`src/rtl/full_adder_core_pkg.sv`:
```
// Shared constants and a reference add for full_adder_core.
// The optional signed-overflow ports are enabled by FULL_ADDER_CORE_OVF_EN.
package full_adder_pkg;

  localparam int FA_WIDTH_DEFAULT = 1;
  localparam int FA_WIDTH_MAX     = 64;

  // Golden {cout,sum}: operands must already fit in `width` bits, so bit
  // `width` of the result is the carry out and every higher bit is zero.
  function automatic logic [FA_WIDTH_MAX:0] fa_ref(
    input logic [FA_WIDTH_MAX-1:0] a,
    input logic [FA_WIDTH_MAX-1:0] b,
    input logic                    cin
  );
    logic [FA_WIDTH_MAX:0] full;
    full = {1'b0, a} + {1'b0, b} + {{FA_WIDTH_MAX{1'b0}}, cin};
    return full;
  endfunction

endpackage

```
`src/rtl/full_adder_core_if.sv`:
```
// Operand/result bundle for full_adder_core; master drives operands, slave is the adder.
// ovf/ovf_q exist only under FULL_ADDER_CORE_OVF_EN.
interface full_adder_core_if
  import full_adder_pkg::*;
#(
  parameter int WIDTH = FA_WIDTH_DEFAULT
);
  logic [WIDTH-1:0] a;
  logic [WIDTH-1:0] b;
  logic             cin;
  logic             in_valid;
  logic [WIDTH-1:0] sum;
  logic             cout;
  logic [WIDTH-1:0] sum_q;
  logic             cout_q;
  logic             out_valid;
`ifdef FULL_ADDER_CORE_OVF_EN
  logic             ovf;
  logic             ovf_q;
`endif

  modport master (
    output a, b, cin, in_valid,
    input  sum, cout, sum_q, cout_q, out_valid
`ifdef FULL_ADDER_CORE_OVF_EN
    , input ovf, ovf_q
`endif
  );

  modport slave (
    input  a, b, cin, in_valid,
    output sum, cout, sum_q, cout_q, out_valid
`ifdef FULL_ADDER_CORE_OVF_EN
    , output ovf, ovf_q
`endif
  );

endinterface

```
`src/rtl/full_adder_core_cell.sv`:
```
// fa_cell: 1-bit gate-level full adder, the leaf of the ripple chain.
module fa_cell (
  input  logic a,
  input  logic b,
  input  logic cin,
  output logic sum,
  output logic cout
);
  assign sum  = a ^ b ^ cin;
  assign cout = (a & b) | (a & cin) | (b & cin);
endmodule

```
`src/rtl/full_adder_core.sv`:
```
// Ripple-carry adder with a live combinational result and a one-cycle registered copy.
// FULL_ADDER_CORE_OVF_EN adds combinational/registered two's-complement overflow.
module full_adder_core
  import full_adder_pkg::*;
#(
  parameter int WIDTH = FA_WIDTH_DEFAULT
) (
  input  logic             clk,
  input  logic             rst,
  full_adder_core_if.slave io
);

  logic [WIDTH:0]   c;
  logic [WIDTH-1:0] s;

  assign c[0] = io.cin;

  for (genvar i = 0; i < WIDTH; i++) begin : g_cell
    fa_cell u_cell (
      .a    (io.a[i]),
      .b    (io.b[i]),
      .cin  (c[i]),
      .sum  (s[i]),
      .cout (c[i+1])
    );
  end

  assign io.sum  = s;
  assign io.cout = c[WIDTH];

  logic [WIDTH-1:0] sum_d, sum_q;
  logic             cout_d, cout_q;
  logic             vld_d, vld_q;
`ifdef FULL_ADDER_CORE_OVF_EN
  logic             ovf;
  logic             ovf_d, ovf_q;

  // Carry into and out of the sign bit disagree exactly on signed overflow.
  assign ovf = c[WIDTH] ^ c[WIDTH-1];
`endif

  // Result registers hold when idle; only the valid flag drops.
  always_comb begin
    sum_d  = sum_q;
    cout_d = cout_q;
    vld_d  = io.in_valid;
`ifdef FULL_ADDER_CORE_OVF_EN
    ovf_d  = ovf_q;
`endif
    if (io.in_valid) begin
      sum_d  = s;
      cout_d = c[WIDTH];
`ifdef FULL_ADDER_CORE_OVF_EN
      ovf_d  = ovf;
`endif
    end
  end

  always_ff @(posedge clk or posedge rst) begin
    if (rst) begin
      sum_q  <= '0;
      cout_q <= 1'b0;
      vld_q  <= 1'b0;
`ifdef FULL_ADDER_CORE_OVF_EN
      ovf_q  <= 1'b0;
`endif
    end else begin
      sum_q  <= sum_d;
      cout_q <= cout_d;
      vld_q  <= vld_d;
`ifdef FULL_ADDER_CORE_OVF_EN
      ovf_q  <= ovf_d;
`endif
    end
  end

  assign io.sum_q     = sum_q;
  assign io.cout_q    = cout_q;
  assign io.out_valid = vld_q;
`ifdef FULL_ADDER_CORE_OVF_EN
  assign io.ovf       = ovf;
  assign io.ovf_q     = ovf_q;
`endif

endmodule

```
`src/flat_wrapper.sv`:
```
// flat-port wrapper written by rule: the top's interface ports become plain ports
module full_adder_core_flat import full_adder_pkg::*;
#(
  parameter int WIDTH = FA_WIDTH_DEFAULT
)
  (clk, rst, io_a, io_b, io_cin, io_in_valid, io_sum, io_cout, io_sum_q, io_cout_q, io_out_valid);
  full_adder_core_if #(.WIDTH(WIDTH)) io_i ();
  input  logic clk;
  input  logic rst;
  input wire logic [$bits(io_i.a)-1:0] io_a;
  input wire logic [$bits(io_i.b)-1:0] io_b;
  input wire logic [$bits(io_i.cin)-1:0] io_cin;
  input wire logic [$bits(io_i.in_valid)-1:0] io_in_valid;
  output wire logic [$bits(io_i.sum)-1:0] io_sum;
  output wire logic [$bits(io_i.cout)-1:0] io_cout;
  output wire logic [$bits(io_i.sum_q)-1:0] io_sum_q;
  output wire logic [$bits(io_i.cout_q)-1:0] io_cout_q;
  output wire logic [$bits(io_i.out_valid)-1:0] io_out_valid;
  assign io_i.a = io_a;
  assign io_i.b = io_b;
  assign io_i.cin = io_cin;
  assign io_i.in_valid = io_in_valid;
  assign io_sum = io_i.sum;
  assign io_cout = io_i.cout;
  assign io_sum_q = io_i.sum_q;
  assign io_cout_q = io_i.cout_q;
  assign io_out_valid = io_i.out_valid;
  full_adder_core #(.WIDTH(WIDTH)) u_core (.clk(clk), .rst(rst), .io(io_i));
endmodule
```
`config.mk`:
```
export PLATFORM = asap7
export DESIGN_NAME = full_adder_core_flat
export DESIGN_NICKNAME = d
export VERILOG_FILES = /design/src/rtl/full_adder_core_pkg.sv /design/src/rtl/full_adder_core_if.sv /design/src/rtl/full_adder_core_cell.sv /design/src/rtl/full_adder_core.sv /design/src/flat_wrapper.sv
export SDC_FILE = /design/constraint.sdc
export NUM_CORES = 1
export LEC_CHECK = 0
export BUFFER_PORTS_ARGS = -buffer_cell BUFx2_ASAP7_75t_R
export CORE_AREA = 1 1 5.1 5.3
export CORNER = TC
export DETAILED_ROUTE_END_ITERATION = 7
export DIE_AREA = 0 0 6.1 6.3
export SLEW_MARGIN = 20
export SYNTH_ARGS = -nofsm -noshare
export SYNTH_HDL_FRONTEND = slang
export SYNTH_SLANG_ARGS = --single-unit
```
`constraint.sdc`:
```
# times in ps, capacitances in fF
create_clock -name clk -period 220 [get_ports clk]
set_input_delay 33 -clock clk [delete_from_list [all_inputs] [get_ports clk]]
set_output_delay 33 -clock clk [all_outputs]
set_load 5 [all_outputs]
```
==> reports/qor.yml, run 1 <==
final_antenna_net_count: 0
die_height_um: 6.30
path_class: "primary input to output pin"
clk_pin_slew_ps: 9
startpoint_type: "primary input"
slew_viol_final: 0
cp_max_fo: 2
h-tree-depth: 1
dr.pass1.iters: 1
routed_wl_um: 42
start_util: 0.127
total_power_mw: 0.0601
setup_ws_ps: 30.3
crit_arrival_ps: 157
yosysWarnings: 1
syn_to_final_growth_pct: 98.6
port_buffers: 10
grt_pass1_wl_um: 75
fp.coreArea_um2: 16.4
worst_pin_slew_ps: 60.0
synth_cell_types: 7
cts_tree: "done"
clock_latency_ps: 34
synth.avg_cell_area_um2: 0.139
pre_cts_ws_ps: 29.9
slowest_delay_ps: 58
path_cells: "BUFx2 -> FAx1 -> INVx1 -> BUFx2"
worst_path_most_repeated_cell: "BUFx2"
wl_per_cell_um: 0.677
grt.total_usage: 0.0187
post-dp-hpwl_um: 37.9
synth-seq-cells: 3
status: "completed"
boundaryPins: 11
tns_ps: 0
drive_above_1_share: 0.594
grt_pass1_vias: 190
drc: 0
rsz0062_at_grt: "false"
maxCapViolCount: 0
diodes: 0
hold_viol_final: 0
fin_nets: 40
drt_iter0_markers: 0
crit_slowest_cell: "FAx1"
path_buf_inv: 3
slew_headroom: 0.813
num-fill-cells: 91
cts_setup_buffers: 0
period_needed_ps: 190
skew_ps: 0
via_count: 172
utilization: 0.252
place.gp.congestion: 0.484
mostFrequentLayoutCell: "BUFx2"
cts_buffer_depth: 2
grt_overflow: 0
synth_seq_area_share: 0.545
dieWidth_um: 6.10
syn-instance-count: 15
final_cell_mix: "15 x BUFx2, 4 x INVx1, 3 x DFFASRHQNx1, 3 x TIEHIx1"
leakagePower_nw: 2.21
root_buffer: "BUFx2"
worstSetupEndpointType: "output pin"
cts_resized: 0
ir_worst_vdd_mv: 1.71
power_density_nw_per_um2: 14500
fmax_ghz: 5.27
grt_max_degree: 6
rows: 15
hold_class: "primary input to flip-flop"
finalCritPeriodShare: 0.862
post_cts_hold_buffer_count: 1
syn_area_um2: 2.09
cts_sinks: 3
via_per_inst: 2.77
finalSetupViolations: 0
cts_made_buffers: 3
required_ps: 187
die_area_um2: 38.4
worst_path_dominant_cell_family: "buffers and inverters"
## where the power goes
part / switching, mW / total (mW) / internal [mW]
Combinational: 0.0105 / 0.0173 / 0.00678
Sequential: 0.00110 / 0.0168 / 0.0157
Clock: 0.00790 / 0.0260 / 0.0181
## layer usage
layer	up-vias	track usage	wire (um)
M4	6	0.0310	9
M3	13	0.0236	14
M5	0	0.0163	2
M7	-	0	0
M2	85	0.0267	15
M1	68	-	-
M6	0	0	0
## sequential cells by signal, indices dropped and copies added (netlist names)
| name | cells |
|---|---|
| u_core.io.cout_q | 1 |
| u_core.io.out_valid | 1 |
| u_core.io.sum_q | 1 |
## cells in the mapped netlist
library cell,count,share of area
FAx1,1,0.098
OA21x2,2,0.098
NAND2x1,2,0.084
INVx3,2,0.070
INVx1,4,0.084
DFFASRHQNx1,3,0.55
TIEHIx1,1,0.021
## final cells by class
type | instances | area [um2] | area share
clock buffer | 4 | 0.292 | 0.0704
inverter | 6 | 0.321 | 0.0775
multi-input combinational | 5 | 0.583 | 0.141
sequential | 3 | 1.14 | 0.275
tap | 30 | 0.875 | 0.211
tie | 3 | 0.131 | 0.0317
timing repair buffer | 11 | 0.802 | 0.194
## stage by stage
| stage | hold slack [ps] | std cells | area [um2] |
|---|---|---|---|
| after floorplan | 18.5 | 17 | 2.17 |
| after global placement | 36.4 | 57 | 3.78 |
| after detailed placement | 36.7 | 57 | 3.78 |
| after CTS | 7.79 | 62 | 4.14 |
| after global routing | 6.30 | 62 | 4.14 |
| final | 8.32 | 62 | 4.14 |
## path summary, 6_finish.rpt
path                                   from                   to  slack, ps  cells past startpoint
max reg2reg                 u_core.io.sum_q      u_core.io.sum_q        110                      2
min                             io_in_valid  u_core.io.out_valid          8                      1
min reg2reg                u_core.io.cout_q     u_core.io.cout_q         75                      2
max                                  io_cin               io_sum         30                      4
max in group asynchronous               rst      u_core.io.sum_q        188                      3
min in group asynchronous               rst  u_core.io.out_valid         17                      3
## cell families (layout without fill, tap and decap cells)
family                   after synthesis  in the layout  share of synthesized area
AO/OA/AOI/OAI                          2              2                     0.0979
AND/OR/NAND/NOR                        2              2                     0.0839
adder cells (fa/ha/maj)                1              1                     0.0979
flip-flops                             3              3                      0.545
other                                  1              3                     0.0210
buffers and inverters                  6             21                      0.154
Power figures use the tool's default switching activity.
==> run 2: changes to the inputs <==
- ABC_AREA: default -> 1
- RECOVER_POWER: default -> 25
- SETUP_SLACK_MARGIN: default -> 50.0
==> run 2 against run 1 <==
Net effect:
- die area stayed put
- setup slack better by 14 ps
- sequential share of layout area fell by 6.2 points
- flip-flop and latch count stayed put
- largest power group is now combinational logic
==> reports/qor.yml, run 2 <==
ys_top_cells_by_count: "5 x INVx3, 4 x NAND2x1, 3 x DFFASRHQNx1, 2 x INVx1, 2 x NAND2x2"
total_power_mw: 0.0692  # +15%
root_buffer: "BUFx2"
ff2ff_path_depth: 3  # +1
utilization: 0.326  # +0.0738
mostFrequentLayoutCell: "BUFx2"
tns_ps: 0  # unchanged
via_count: 183  # +6.4%
yosysWarnings: 1  # unchanged
ir_worst_vdd_mv: 1.94  # +14%
synth_flop_cell: "DFFASRHQNx1"
synth_cell_types: 7  # unchanged
fmax_ghz: 5.68  # +7.8%
h-tree-depth: 1  # unchanged
skew_ps: 0  # unchanged
dieWidth_um: 6.10  # unchanged
setup_ws_ps: 44.0  # +13.7 ps
required_ps: 187  # about the same
clk_pin_slew_ps: 9  # about the same
syn_to_final_growth_pct: 116
cts_sinks: 3  # unchanged
routed_wl_um: 48  # +14%
slew_viol_final: 0  # unchanged
leakagePower_nw: 3.89  # +76%
fin_nets: 44  # +10%
via_per_inst: 2.77  # about the same
grt_overflow: 0  # unchanged
power_density_nw_per_um2: 12900  # -11%
port_buffers: 10  # unchanged
synth-seq-cells: 3  # unchanged
boundaryPins: 11  # unchanged
yosysMostFrequentCell: "INVx3"
dr.pass1.iters: 2  # +1
cp_max_fo: 2  # unchanged
pre_cts_ws_ps: 29.5  # -0.450 ps
rsz0062_at_grt: "true"
startpoint_type: "primary input"
worst_pin_slew_ps: 62.3  # +2.32 ps
period_needed_ps: 176  # -13.7 ps
cts_tree: "done"
route.m4.wl_um: 13  # +44%
grt_max_degree: 5  # -1
die_height_um: 6.30  # unchanged
drc: 0  # unchanged
num-fill-cells: 102  # +12%
crit_arrival_ps: 143  # -14 ps
worstSetupEndpointType: "output pin"
clock_latency_ps: 34  # about the same
synth_top_area_frac: 0.459  # -0.0866
final_cell_mix: "9 x BUFx2, 5 x INVx3, 4 x NAND2x1"
path_class: "primary input to output pin"
die_area_um2: 38.4  # unchanged
place.gp.congestion: 0.484  # -0.14%
synth-async-reset-ratio: 1.00  # unchanged
finalCritPeriodShare: 0.800  # -0.0623
syn-instance-count: 18  # +3
start_util: 0.151  # +0.0240
post-dp-hpwl_um: 39.6  # +4.5%
cts_buffer_depth: 2  # unchanged
grt_pass1_vias: 210  # +11%
grt_pass1_wl_um: 83  # +11%
wl_per_cell_um: 0.727  # +7.4%
finalSetupViolations: 0  # unchanged
route.m3.wl_um: 19  # +36%
slew_headroom: 0.805  # -0.00725
fp.coreArea_um2: 16.4  # unchanged
final_cells: 66  # +6.5%
cts_made_buffers: 3  # unchanged
synth_seq_area_share: 0.459  # -0.0866
wl_m2_um: 12  # -20%
drive_above_1_share: 0.639  # +0.0451
grt.total_usage: 0.0208  # +0.00212
dpl.cell_count: 60  # +5.3%
synth.avg_cell_area_um2: 0.138  # -0.92%
syn_area_um2: 2.48  # +19%
diodes: 0  # unchanged
drt_iter0_markers: 1  # +1
whs_path_depth: 1  # unchanged
synth_area_leaders: "DFFASRHQNx1 46%, INVx3 15%, NAND2x1 14%"
maxCapViolCount: 0  # unchanged
hold_viol_final: 0  # unchanged
hold_class: "primary input to flip-flop"
synth_top_cell_by_area: "DFFASRHQNx1"
rows: 15  # unchanged
final_antenna_net_count: 0  # unchanged
status: "completed"
[run 2: what timing repair did]
item,CTS,global route
hold endpoints to repair,3,0
pin swaps,1,1
resized for setup,16,3
setup endpoints to repair,3,3
setup buffers,1,0
cloned,0,0
hold buffers,1,0
[run 2: per-layer routing]
metal  global-route usage  part of all wire  vias to the layer above
M1                      -                 -                       76
M2                 0.0267              0.25                       91
M3                 0.0269              0.40                       13
M4                 0.0333              0.27                        3
M5                 0.0218             0.063                        0
M6                      0                 0                        0
M7                      0                 0                        -
[run 2: final cells by class]
cell class	count	area, um2	share of cell area
clock buffer	4	0.292	0.0545
inverter	7	0.452	0.0845
multi-input combinational	7	0.846	0.158
sequential	3	1.14	0.213
tap	30	0.875	0.163
tie	3	0.131	0.0245
timing repair buffer	12	1.62	0.302
[run 2: power breakdown]
| group | total (mW) | leakage (nW) | internal (mW) | switching [mW] |
|---|---|---|---|---|
| clock | 0.0263 | 0.273 | 0.0181 | 0.00820 |
| combinational | 0.0268 | 3.09 | 0.0131 | 0.0137 |
| sequential | 0.0161 | 0.526 | 0.0150 | 0.00109 |
[run 2: per-stage QoR]
step                      cell area, um2  hold slack, ps
final                               5.35            9.22
after global routing                5.35            7.29
after global placement              4.17            36.3
after floorplan                     2.57            18.5
after CTS                           5.18            8.86
after detailed placement            4.17            36.7
[run 2: logic make-up (layout without fill, tap and decap cells)]
logic type,after synthesis,count (layout),share of synthesized area
other,1,3,0.0176
adders and majority gates,1,1,0.0824
buffers and inverters,7,23,0.182
DFF,3,3,0.459
and+or+nand+nor,6,6,0.259
[run 2: worst paths after layout]
kind,start,to,slack [ps]
min in group asynchronous,rst,u_core.io.sum_q,17
hold reg to reg,u_core.io.sum_q,u_core.io.sum_q,73
hold / removal,io_in_valid,u_core.io.out_valid,9
setup reg to reg,u_core.io.cout_q,u_core.io.cout_q,103
max in group asynchronous,rst,u_core.io.out_valid,189
setup / recovery,io_b,io_sum,44
[run 2: critical path: stages]
cell and delay [ps]:
BUFx12f 13, FAx1 58, INVx3 17, BUFx6f 21
==> run 3: changes to the inputs <==
- clock period: 220 -> 160 ps (I/O delays scaled with it)
==> run 3 against run 2 <==
Net effect:
- via count increased by 14%
- setup slack got worse by 42 ps
- flip-flop and latch count unchanged
- non-clock buffer count increased by 6
- worst hold slack got worse by 1.4 ps
- highest routed layer unchanged
==> reports/qor.yml, run 3 (synthesis gave the netlist of run 2 again) <==
pre_cts_ws_ps: -16.7  # -46.2 ps
grt.total_usage: 0.0206  # -0.000196
rows: 15  # unchanged
routed_wl_um: 51  # +6.3%
drc: 0  # unchanged
crit_arrival_ps: 134  # -9 ps
fmax_ghz: 6.33
via_count: 208  # +14%
cts_buffer_depth: 2  # unchanged
skew_ps: 0  # unchanged
finalCritPeriodShare: 0.987
power_density_nw_per_um2: 17600  # +36%
start_util: 0.151  # unchanged
path_buf_inv: 3  # unchanged
utilization: 0.377  # +0.0507
drt_iter0_markers: 0  # -1
setup_ws_ps: 2.14  # -41.8 ps
leakagePower_nw: 5.02  # +29%
pwr-share-clk: 0.331  # -0.049
slew_headroom: 0.805  # about the same
dr.pass1.iters: 1  # -1
root_buffer: "BUFx2"
crit_slowest_cell: "FAx1"
cts_made_buffers: 3  # unchanged
dieWidth_um: 6.10  # unchanged
worst_path_dominant_cell_family: "adder cells"
p_seq_frac: 0.204  # -0.029
slowest_delay_ps: 58  # about the same
syn_to_final_growth_pct: 149
h-tree-depth: 1  # unchanged
drive_above_1_share: 0.738  # +0.0992
grt_overflow: 0  # unchanged
ir_worst_vdd_mv: 3.34  # +72%
grt_pass1_wl_um: 84  # +1.2%
die_area_um2: 38.4  # unchanged
wl_per_cell_um: 0.708  # -2.6%
diodes: 0  # unchanged
power_switching_mw: 0.0347  # +51%
pwr-share-comb: 0.465  # +0.078
final_antenna_net_count: 0  # unchanged
p_int_mw: 0.0738  # +60%
slew_viol_final: 0  # unchanged
finalSetupViolations: 0  # unchanged
fin_nets: 50  # +14%
status: "completed"
via_per_inst: 2.89  # +4.2%
boundaryPins: 11  # unchanged
place_area_um2: 4.29  # +2.8%
final_cell_mix: "8 x BUFx2, 8 x BUFx6f, 5 x INVx3"
hold_class: "primary input to asynchronous set/reset pin"
path_cells: "BUFx12f -> FAx1 -> INVx3 -> BUFx6f"
hold_viol_final: 0  # unchanged
switching_share: 0.320  # -0.0118
fp.coreArea_um2: 16.4  # unchanged
fin_area_um2: 6.18  # +16%
cts_tree: "done"
cp_max_fo: 2  # unchanged
rsz0062_at_grt: "true"
grt_max_degree: 5  # unchanged
maxCapViolCount: 0  # unchanged
worstSetupEndpointType: "output pin"
clk_pin_slew_ps: 9  # about the same
worst_pin_slew_ps: 62.5  # +0.205 ps
required_ps: 136  # -51 ps
place.gp.congestion: 0.503  # +4.1%
rrSetupSlack_ps: 17  # -86 ps
grt_pass1_vias: 212  # +0.95%
startpoint_type: "primary input"
path_class: "primary input to output pin"
period_needed_ps: 158
port_buffers: 10  # unchanged
die_height_um: 6.30  # unchanged
cts_sinks: 3  # unchanged
post-dp-hpwl_um: 39.3  # -0.76%
clock_latency_ps: 34  # about the same
==> run 3: cell count changes in the layout (fill, tap and decap cells not counted) <==
cell / before / now
NAND2x2: 2 / 4
BUFx3: 1 / 4
NAND2x1: 4 / 2
BUFx4f: 2 / 0
BUFx6f: 1 / 8
BUFx2: 9 / 8
BUFx12f: 3 / 2
==> run 3: power by group through the flow <==
| stage | combinational, mW | sequential (mW) | clock (mW) |
|---|---|---|---|
| 2_1_floorplan | 0.0203 | 0.0224 | 0 |
| 3_3_place_gp | 0.0289 | 0.0224 | 0 |
| 3_5_place_dp | 0.0291 | 0.0224 | 0 |
| 4_1_cts | 0.0452 | 0.0221 | 0.0368 |
| 5_1_grt | 0.0521 | 0.0222 | 0.0384 |
| 6_report | 0.0504 | 0.0221 | 0.0360 |
==> run 3: metal layers <==
| metal | track usage | up-vias | wire (um) | part of all wire |
|---|---|---|---|---|
| M7 | 0 | - | 0 | 0 |
| M6 | 0 | 0 | 0 | 0 |
| M5 | 0.0196 | 0 | 2 | 0.039 |
| M4 | 0.0344 | 6 | 13 | 0.25 |
| M3 | 0.0285 | 18 | 23 | 0.45 |
| M2 | 0.0246 | 96 | 12 | 0.24 |
| M1 | - | 88 | - | - |
==> run 3: layout make-up <==
class | count | area, um2
clock buffers | 4 | 0.292
fillers | 99 | 10.2
inverters | 7 | 0.452
multi-input cells | 7 | 0.962
flip-flops and latches | 3 | 1.14
well taps | 30 | 0.875
tie cells | 3 | 0.131
repair buffers | 18 | 2.33
==> run 3: what timing repair did <==
action                                 CTS  global route
setup endpoints to repair                7             7
pin swaps                                2             2
setup buffers                            4             2
gates resized for setup                 25             2
endpoints found under the hold margin    3             1
hold buffers                             1             1
==> run 3: through the flow <==
step	hold WS (ps)	total power, mW	TNS [ps]	cells
global route	7.73	0.113	-0.222	72
global placement	27.6	0.0513	-18.4	60
detailed placement	28.1	0.0515	-22.0	60
finish	7.78	0.109	0	72
floorplan	9.54	0.0427	0	20
CTS	0.0149	0.104	0	69
==> run 3: worst min-delay path, stage by stage <==
cell	delay, ps
BUFx2	15
BUFx2	17
INVx1	13
==> run 3: final timing paths <==
path / cells after the start / endpoint / from
min in group clk: 2 / u_core.io.out_valid / io_in_valid
max: 4 / io_sum / io_b
min reg2reg: 4 / u_core.io.sum_q / u_core.io.sum_q
max in group asynchronous: 3 / u_core.io.cout_q / rst
min: 3 / u_core.io.sum_q / rst
max reg2reg: 5 / u_core.io.cout_q / u_core.io.cout_q
